`config.mk`:
```
export PLATFORM = ihp-sg13g2
export DESIGN_NAME = dti_fifo_flat
export DESIGN_NICKNAME = d
export VERILOG_FILES = /design/src/rtl/dti_fifo_if.sv /design/src/rtl/dti_fifo.sv /design/src/flat_wrapper.sv
export SDC_FILE = /design/constraint.sdc
export NUM_CORES = 1
export LEC_CHECK = 0
export BUFFER_PORTS_ARGS = -buffer_cell sg13g2_buf_4
export CAP_MARGIN = 15
export CORE_AREA = 17 17 209 212
export DETAILED_ROUTE_END_ITERATION = 16
export DIE_AREA = 0 0 226 229
export PLACE_DENSITY = 0.8
export RECOVER_POWER = 100
export SETUP_SLACK_MARGIN = 0.05
export SKIP_CTS_REPAIR_TIMING = 1
export SYNTH_ARGS = -nofsm -noshare
export SYNTH_HDL_FRONTEND = slang
export SYNTH_SLANG_ARGS = --single-unit
```
`constraint.sdc`:
```
create_clock -name clk -period 1.4 [get_ports clk]
set_input_delay 0.21 -clock clk [delete_from_list [all_inputs] [get_ports clk]]
set_output_delay 0.21 -clock clk [all_outputs]
set_load 0.005 [all_outputs]
```
`src/rtl/dti_fifo_if.sv`:
```
// dti: data/valid/ready channel between two DTI endpoints.
// producer drives data/valid and samples ready; consumer is the mirror.
interface dti #(
  parameter int W_DATA = 64
);
  logic [W_DATA-1:0] data;
  logic              valid;
  logic              ready;

  modport producer (
    output data,
    output valid,
    input  ready
  );

  modport consumer (
    input  data,
    input  valid,
    output ready
  );
endinterface

```
`src/rtl/dti_fifo.sv`:
```
// dti_fifo: DEPTH-entry first-word-fall-through FIFO between DTI channels.
// Ports: clk, rst_n (async low), din (dti.consumer), dout (dti.producer),
// level (occupancy, only when DTI_FIFO_LEVEL_EN is defined).
module dti_fifo #(
  parameter int W_DATA = 64,
  parameter int DEPTH  = 4
) (
  input  logic clk,
  input  logic rst_n,
  dti.consumer din,
  dti.producer dout
`ifdef DTI_FIFO_LEVEL_EN
  ,
  output logic [$clog2(DEPTH):0] level
`endif
);

  localparam int AW = $clog2(DEPTH);

  generate
    if (DEPTH < 2 || (DEPTH & (DEPTH - 1)) != 0) begin : g_bad_depth
      $error("dti_fifo: DEPTH must be a power of two >= 2");
    end
  endgenerate

  logic [AW:0]       r_wp;
  logic [AW:0]       r_rp;
  logic [W_DATA-1:0] r_mem [DEPTH];

  logic w_empty;
  logic w_full;
  logic w_push;
  logic w_pop;

  // Extra MSB distinguishes full from empty
  // when the low pointer bits coincide.
  assign w_empty = (r_wp == r_rp);
  assign w_full  = (r_wp[AW-1:0] == r_rp[AW-1:0])
                && (r_wp[AW] != r_rp[AW]);

  assign w_push = din.valid && !w_full;
  assign w_pop  = dout.ready && !w_empty;

  assign din.ready  = !w_full;
  assign dout.valid = !w_empty;
  assign dout.data  = r_mem[r_rp[AW-1:0]];

  always_ff @(posedge clk or negedge rst_n) begin
    if (!rst_n) begin
      r_wp <= '0;
    end else if (w_push) begin
      r_wp <= r_wp + {{AW{1'b0}}, 1'b1};
    end
  end

  always_ff @(posedge clk or negedge rst_n) begin
    if (!rst_n) begin
      r_rp <= '0;
    end else if (w_pop) begin
      r_rp <= r_rp + {{AW{1'b0}}, 1'b1};
    end
  end

  // Storage is deliberately not reset.
  always_ff @(posedge clk) begin
    if (w_push) begin
      r_mem[r_wp[AW-1:0]] <= din.data;
    end
  end

`ifdef DTI_FIFO_LEVEL_EN
  assign level = r_wp - r_rp;
`endif

endmodule
```
`src/flat_wrapper.sv`:
```
// flat-port wrapper written by rule: the top's interface ports become plain ports
module dti_fifo_flat 
#(
  parameter int W_DATA = 64,
  parameter int DEPTH  = 4
)
  (clk, rst_n, din_data, din_valid, din_ready, dout_data, dout_valid, dout_ready);
  dti #(.W_DATA(W_DATA)) din_i ();
  dti #(.W_DATA(W_DATA)) dout_i ();
  input  logic clk;
  input  logic rst_n;
  input wire logic [$bits(din_i.data)-1:0] din_data;
  input wire logic [$bits(din_i.valid)-1:0] din_valid;
  output wire logic [$bits(din_i.ready)-1:0] din_ready;
  output wire logic [$bits(dout_i.data)-1:0] dout_data;
  output wire logic [$bits(dout_i.valid)-1:0] dout_valid;
  input wire logic [$bits(dout_i.ready)-1:0] dout_ready;
  assign din_i.data = din_data;
  assign din_i.valid = din_valid;
  assign din_ready = din_i.ready;
  assign dout_data = dout_i.data;
  assign dout_valid = dout_i.valid;
  assign dout_i.ready = dout_ready;
  dti_fifo #(.W_DATA(W_DATA), .DEPTH(DEPTH)) u_core (.clk(clk), .rst_n(rst_n), .din(din_i), .dout(dout_i));
endmodule
```
==> impl_metrics.yaml, run 1 <==
global_route:
  track_usage_pct: 8.38
  metal2_usage_pct: 21.2
  grt_start_max_net_pins: 9
  grt_use_metal3_pct: 13.2
  busiest_layer: "Metal2"
  grt_pass1_wl_um: 50800
  grt_pass1_vias: 7151
  use_metal4_pct: 0
  antenna_found_initial: 0
  grt-ovfl-total: 0
final_layout:
  final_common_cell: "dfrbpq_1"
  diodes: 0
  fin_area_mm2: 0.0274
  area_delta_synth_final_pct: 30.2
  final_cell_mix: "260 x dfrbpq_1, 256 x mux2_1, 256 x tiehi"
  final_util_pct: 74.1
  layout.nets: 1201
  drive_gt1_share_pct: 21.2
setup_path:
  crit_path_max_fanout: 8
  crit_required_ns: 1.58
  startpoint_type: "flip-flop"
  reg2reg_slack_ns: 0.08
  crit_end: "u_core.r_mem[0][52]"
  worstPathArrival_ns: 1.50
  critPathSlowestCell: "dfrbpq_1"
  crit_start: "u_core.r_rp[2]"
  cpMostUsedCell: "buf_1"
  r2r-end: "u_core.r_mem[0][52]"
  cp-end-kind: "flip-flop"
  critical_path_class: "flip-flop to flip-flop"
  slowest_delay_ns: 0.20
  rr_startpoint: "u_core.r_rp[2]"
  path_cells: "xnor2_1 > buf_1 > nor3_1 > or4_1 > buf_8 > buf_1 > mux2_1"
  reg2regPathDepth: 7
sta:
  fin_worst_skew_ns: 0.00576
  period_needed_ns: 1.32
  fmax_mhz: 756
  relSlewSlack_pct: 89.8
  worstMarginPinSlew_ns: 0.256
  maxSlewViolCount: 0
  drv_fanout: 0
  min_period_over_period_pct: 94.5
  finalHoldViolations: 0
  hold_slack_ns: 0.0994
  rsz0062_at_grt: "true"
  fin_tns_setup_ns: 0
  setup_viol: 0
floorplanning:
  fp.dieW_um: 226
  core_area_mm2: 0.0369
  taps: 0
  die_h_um: 229
  ioPinCount: 134
  dieArea_mm2: 0.0518
  rows: 51
  start_util_pct: 56.9
clock_network:
  root_buffer: "buf_8"
  cts.sinks: 262
  cts.path.max_buffers: 3
  cts_tree: "done"
  cts.clk_slew.worst_paths_ns: 0.02
  h-tree-depth: 3
  cts_buffers: 42
  clk_latency_ns: 0.30
logic_synthesis:
  ys_top_cells_by_area: "dfrbpq_1 61%, mux2_1 22%, mux4_1 12%"
  postSynthAreaPerCell_um2: 32.0
  synth_top_area_cell: "dfrbpq_1"
  synthDistinctLibCells: 23
  synth_cells: 657
  synth_seq_cells: 262
  yosysTopAreaCellShare_pct: 61.1
  yosys_warnings: 1
  synth-seq-area-share_pct: 61.1
  synth_area_mm2: 0.0210
  ys.flop_type: "dfrbpq_1"
pwr:
  p_per_area_mw_per_mm2: 1250
  power_uw: 34300
  leakage_uw: 0.860
  vdd_drop_max_mv: 14.1
placed_design:
  portBuffers: 133
  hpwl_um: 24700
  place.gp.congestion: 0.513
  placed_cell_area_mm2: 0.0248
route:
  drtAntennaViolNets: 0
  dr.pass1.iters: 4
  vias: 6255
  wl_per_cell_um: 28.9
  drc_errors: 0
  avgViaCountPerCell: 5.49
  wirelength_um: 32900
  drt-initial-drc-count: 254
hold_path:
  min_path_type: "primary input to flip-flop"
  holdCritStartpoint: "din_valid"
job:
  max-cap-violations: 0
status:
  outcome: "complete, no violations"
## through the flow
step	std cells	setup slack (ns)
finish	1139	0.0775
floorplan	912	0.335
CTS	1125	-0.204
global route	1139	-0.00495
global placement	1075	0.133
detailed placement	1075	0.0928
## cells by family (layout without fill, tap and decap cells)
family	Yosys count	after routing	share of synthesized area, %
DFF	262	262	61.1
muxes	320	320	33.7
buffers and inverters	48	275	3.71
and+or+nand+nor	15	15	0.751
AOI/OAI and AO/OA	2	2	0.0863
other	1	256	0.0345
xor gates and xnor gates	9	9	0.622
## worst min path at each step
stage                           to  depth (start not counted)
finish              u_core.r_wp[0]                          3
detailed placement  u_core.r_wp[2]                          1
global route        u_core.r_wp[0]                          3
CTS                 u_core.r_wp[0]                          3
floorplan           u_core.r_wp[2]                          1
global placement    u_core.r_rp[2]                          1
## critical path, delay by kind of cell, from the launching register on
family / cells / cell delay, ns
buffers and inverters: 3 / 0.38
flip-flops: 1 / 0.20
AND/OR/NAND/NOR: 2 / 0.27
multiplexers: 1 / 0.20
XOR/XNOR: 1 / 0.15
## layout make-up
cell class,instances,area (µm²)
inverter,3,16.3
multi-input combinational,346,7390
tie,256,1860
fill,1363,9560
clock buffer,49,2030
timing repair buffer,222,3220
clock inverter,1,7.26
sequential,262,12800
## layer usage
| layer | vias to the layer above | wire, µm |
|---|---|---|
| Metal5 | - | 0 |
| Metal4 | 0 | 139 |
| Metal3 | 39 | 14300 |
| Metal2 | 2768 | 18400 |
| Metal1 | 3448 | - |
## flip-flops by register name (all words and copies together), names as in the netlist
signal / cells
u_core.r_wp: 3
u_core.r_mem: 256
u_core.r_rp: 3
## where the power goes
group | internal [µW] | switching, µW
clock | 4610 | 2220
sequential | 15400 | 1320
combinational | 7460 | 3350
total | 27400 | 6890
## cell usage after synthesis, types with 2 or more instances
cell type,count
buf_1,4
buf_2,11
buf_4,8
buf_8,22
dfrbpq_1,262
inv_1,3
mux2_1,256
mux4_1,64
nand2_1,2
nand3_1,4
nor3_1,2
xnor2_1,7
xor2_1,2
(Power assumes the default switching activity.)
==> run 2, diff against run 1 <==
Settings changed: CELL_PAD_IN_SITES_DETAIL_PLACEMENT from default to 0, CELL_PAD_IN_SITES_GLOBAL_PLACEMENT from default to 1, CORE_AREA 17 17 209 212 to 17 17 221 224, DIE_AREA 0 0 226 229 to 0 0 238 241, PLACE_DENSITY 0.8 to 0.81.
==> run 2 against run 1 <==
Compared with the run above:
- non-clock buffer count is 7 lower
- combinational power up 6%
- maximum frequency fell by 0.88%
- critical endpoint is now dout_data[10]
- setup slack worse by 0.012 ns
- via count decreased by 0.48%
- final cell count down 0.61%
- hold slack better by 0.0056 ns
- register-to-register slack gained 0.04 ns
==> impl_metrics.yaml, run 2 (synthesis results as in run 1) <==
hold_path:
  min_path_type: "primary input to flip-flop"
status:
  outcome: "complete, no violations"
global_route:
  grt-ovfl-total: 0
  antenna_found_initial: 0
  track_usage_pct: 7.61
  grt_pass1_wl_um: 51300
  grt_start_max_net_pins: 9
  grt_pass1_vias: 7213
setup_path:
  startpoint_type: "flip-flop"
  cp-end-kind: "primary output"
  crit_path_max_fanout: 8
  critical_path_class: "flip-flop to primary output"
  worstPathArrival_ns: 1.12
  crit_required_ns: 1.19
placed_design:
  pre_cts_slack_ns: 0.107
  place.gp.congestion: 0.510
  hpwl_um: 24800
  portBuffers: 133
clock_network:
  clk_latency_ns: 0.30
  h-tree-depth: 3
  cts_buffers: 42
  cts.clk_slew.worst_paths_ns: 0.02
  cts.sinks: 262
  cts.path.max_buffers: 3
  cts_tree: "done"
  root_buffer: "buf_8"
floorplanning:
  taps: 0
  rows: 54
  dieArea_mm2: 0.0574
  die_h_um: 241
  fp.dieW_um: 238
  ioPinCount: 134
  core_area_mm2: 0.0415
  start_util_pct: 50.6
final_layout:
  layout.nets: 1194
  largest_reg_flops: 256
  drive_gt1_share_pct: 21.9
  diodes: 0
  final_common_cell: "dfrbpq_1"
  final_cell_mix: "260 x dfrbpq_1, 256 x mux2_1, 256 x tiehi"
  fillCellCount: 1799
  area_delta_synth_final_pct: 31.1
sta:
  finalHoldViolations: 0
  relSlewSlack_pct: 93.1
  drv_fanout: 0
  setup_ws_ns: 0.0658
  rsz0062_at_grt: "true"
  worstMarginPinSlew_ns: 0.172
  setup_viol: 0
  fin_worst_skew_ns: 0.00387
  min_period_over_period_pct: 95.3
  fmax_mhz: 749
  maxSlewViolCount: 0
  period_needed_ns: 1.33
route:
  drt-initial-drc-count: 203
  dr.pass1.iters: 4
  avgViaCountPerCell: 5.50
  wl_per_cell_um: 29.0
  vias: 6225
  drtAntennaViolNets: 0
  wl_metal3_um: 15000
  routed.top_layer: "Metal4"
  wirelength_um: 32900
  metal4_wirelength_um: 104
  metal2Wirelength_um: 17800
  drc_errors: 0
pwr:
  p_per_area_mw_per_mm2: 1270
  power_uw: 35000
  vdd_drop_max_mv: 12.6
  leakage_uw: 1.12
job:
  max-cap-violations: 0
[run 2: per-layer routing]
layer | global-route usage, % | vias to the layer above
Metal5 | 0 | -
Metal3 | 12.6 | 24
Metal2 | 18.6 | 2767
Metal1 | - | 3434
Metal4 | 0 | 0
[run 2: worst max-delay path, cell delays in order, from the launching register on]
cell      delay (ns)
dfrbpq_2        0.25
buf_1           0.11
buf_8           0.11
mux4_1          0.26
buf_4           0.09
[run 2: through the flow]
| stage | cell area, µm² | TNS, ns | util, % | std cells | hold WS (ns) |
|---|---|---|---|---|---|
| after floorplan | 22900 | 0 | - | 912 | 0.286 |
| after global placement | 24800 | 0 | 59.7 | 1071 | 0.301 |
| after detailed placement | 24800 | 0 | 59.7 | 1071 | 0.300 |
| after CTS | 26800 | -8.92 | 64.6 | 1121 | 0.0809 |
| after global routing | 27600 | -0.0921 | 66.3 | 1132 | 0.0738 |
| final | 27600 | 0 | 66.3 | 1132 | 0.105 |
[run 2: power by group]
| group | switching (µW) | internal (µW) |
|---|---|---|
| combinational | 3450 | 8040 |
| sequential | 1300 | 15400 |
| clock | 2210 | 4610 |
| total | 6960 | 28000 |
[run 2: final timing paths]
kind,endpoint,slack [ns],depth (start not counted),startpoint
min reg2reg,u_core.r_wp[2],0.31,1,u_core.r_wp[2]
max in group asynchronous,u_core.r_rp[2],1.16,1,rst_n
max reg2reg,u_core.r_mem[0][0],0.12,7,u_core.r_rp[0]
min,u_core.r_wp[0],0.11,3,din_valid
min in group asynchronous,u_core.r_rp[1],0.21,1,rst_n
max,dout_data[10],0.07,4,u_core.r_rp[0]
[run 2: final cells by class]
class	count	area [µm²]	share of cell area, %
flip-flops and latches	262	12800	46.6
multi-input cells	346	7390	26.8
repair buffers	215	3420	12.4
clock buffers	49	2030	7.35
tie cells	256	1860	6.74
inverters	3	16.3	0.0593
clock inverters	1	7.26	0.0263
==> run 3, diff against run 2 <==
Settings changed: SETUP_SLACK_MARGIN 0.05 to 0.3.
==> run 3 against run 2 <==
Compared with the run above:
- combinational power is 14% higher
- routed wire length is 3.8% higher
- design area is 5.7% higher
- clock skew is 0.0010 ns lower
- total power is 4.6% higher
- die area stayed put
- final cell count is 3.4% higher
- sequential power hardly changed
- clock-buffer cell count stayed put
- largest power group unchanged
==> impl_metrics.yaml, run 3 (synthesis results as in run 1) <==
setup_path:
  worstPathArrival_ns: 1.13
  reg2regPathDepth: 9
  critPathSlowestCell: "mux4_1"
  startpoint_type: "flip-flop"
  cp-end-kind: "primary output"
  rr_startpoint: "u_core.r_rp[0]"
  r2r-end: "u_core.r_mem[1][35]"
  crit_required_ns: 1.19
  reg2reg_slack_ns: 0.08
  path_cells: "buf_1 > buf_8 > mux4_1 > buf_4"
  critical_path_class: "flip-flop to primary output"
  crit_path_max_fanout: 8
  slowest_delay_ns: 0.26
job:
  max-cap-violations: 0
hold_path:
  holdCritStartpoint: "din_valid"
  hold_depth: 3
  min_to: "u_core.r_wp[0]"
  min_path_type: "primary input to flip-flop"
clock_network:
  cts_tree: "done"
  cts_buffers: 42
  cts.sinks: 262
  cts.clk_slew.worst_paths_ns: 0.02
  root_buffer: "buf_8"
  cts.path.max_buffers: 3
  h-tree-depth: 3
  clk_latency_ns: 0.30
global_route:
  track_usage_pct: 7.61
  use_metal4_pct: 0
  grt_use_metal3_pct: 12.6
  antenna_found_initial: 0
  grt_pass1_vias: 7213
  busiest_layer: "Metal2"
  grt_start_max_net_pins: 9
  metal2_usage_pct: 18.6
  grt_pass1_wl_um: 51300
  grt-ovfl-total: 0
final_layout:
  layout.nets: 1232
  area_delta_synth_final_pct: 38.6
  final_util_pct: 70.1
  diodes: 0
  largest_reg_flops: 256
  drive_gt1_share_pct: 23.8
  final_common_cell: "dfrbpq_1"
  final_cell_mix: "258 x dfrbpq_1, 256 x mux2_1, 256 x tiehi"
sta:
  fin_tns_setup_ns: 0
  min_period_over_period_pct: 96.0
  relSlewSlack_pct: 91.5
  fin_worst_skew_ns: 0.00285
  drv_fanout: 0
  finalHoldViolations: 0
  hold_slack_ns: 0.106
  setup_viol: 0
  worstMarginPinSlew_ns: 0.213
  period_needed_ns: 1.34
  fmax_mhz: 744
  maxSlewViolCount: 0
  rsz0062_at_grt: "true"
pwr:
  comb_power_share_pct: 35.8
  p_clk_share_pct: 18.6
  p_int_uw: 29300
  leakage_uw: 1.07
  p_sw_share_pct: 20.0
  p_per_area_mw_per_mm2: 1260
  vdd_drop_max_mv: 21.0
  power_uw: 36600
  pwr-share-seq_pct: 45.6
  p_sw_uw: 7310
floorplanning:
  core_area_mm2: 0.0415
  rows: 54
  dieArea_mm2: 0.0574
  fp.dieW_um: 238
  ioPinCount: 134
  taps: 0
  die_h_um: 241
  start_util_pct: 50.6
placed_design:
  place.gp.congestion: 0.510
  portBuffers: 133
  hpwl_um: 24800
route:
  drc_errors: 0
  drtAntennaViolNets: 0
  vias: 6327
  wirelength_um: 34100
  dr.pass1.iters: 4
  drt-initial-drc-count: 204
  wl_per_cell_um: 29.2
  avgViaCountPerCell: 5.41
status:
  outcome: "complete, no violations"
run 3: power by group through the flow:
stage	Sequential [µW]	Combinational, µW	Clock (µW)
2_1_floorplan	16200	6900	0
3_3_place_gp	16700	10200	0
3_5_place_dp	16800	10300	0
4_1_cts	16700	10400	6890
5_1_grt	17000	13900	7160
6_report	16700	13100	6820
run 3: worst max-delay path by stage:
stage | from | slack, ns | to
after floorplan | u_core.r_rp[0] | 0.34 | dout_data[35]
after global placement | u_core.r_rp[0] | 0.13 | dout_data[50]
after detailed placement | u_core.r_wp[2] | 0.11 | u_core.r_mem[1][43]
after CTS | u_core.r_rp[0] | -0.21 | dout_data[50]
after global routing | u_core.r_rp[0] | -0.03 | dout_data[50]
final | u_core.r_rp[0] | 0.06 | dout_data[10]
run 3: worst max-delay path: cells and delay by family, from the launching register on:
family / cells / cell delay, ns
flip-flops: 1 / 0.25
multiplexers: 1 / 0.26
buffers and inverters: 3 / 0.32
run 3: layout make-up:
class,instances,area [µm²]
Timing Repair Buffer,253,4960
Tie cell,256,1860
Inverter,3,16.3
Clock buffer,49,2030
Clock inverter,1,7.26
Sequential cell,262,12800
Fill cell,1687,12400
Multi-Input combinational cell,346,7410
run 3: layer usage:
layer | vias up | wire [µm]
Metal3 | 19 | 15200
Metal1 | 3512 | -
Metal5 | - | 0
Metal2 | 2796 | 18800
Metal4 | 0 | 126
run 3: stage by stage:
| step | area [µm²] | setup slack, ns | instances |
|---|---|---|---|
| 2_1_floorplan | 22900 | 0.335 | 912 |
| 3_3_place_gp | 24800 | 0.133 | 1071 |
| 3_5_place_dp | 24800 | 0.107 | 1071 |
| 4_1_cts | 26800 | -0.214 | 1121 |
| 5_1_grt | 29100 | -0.0324 | 1170 |
| 6_report | 29100 | 0.0566 | 1170 |
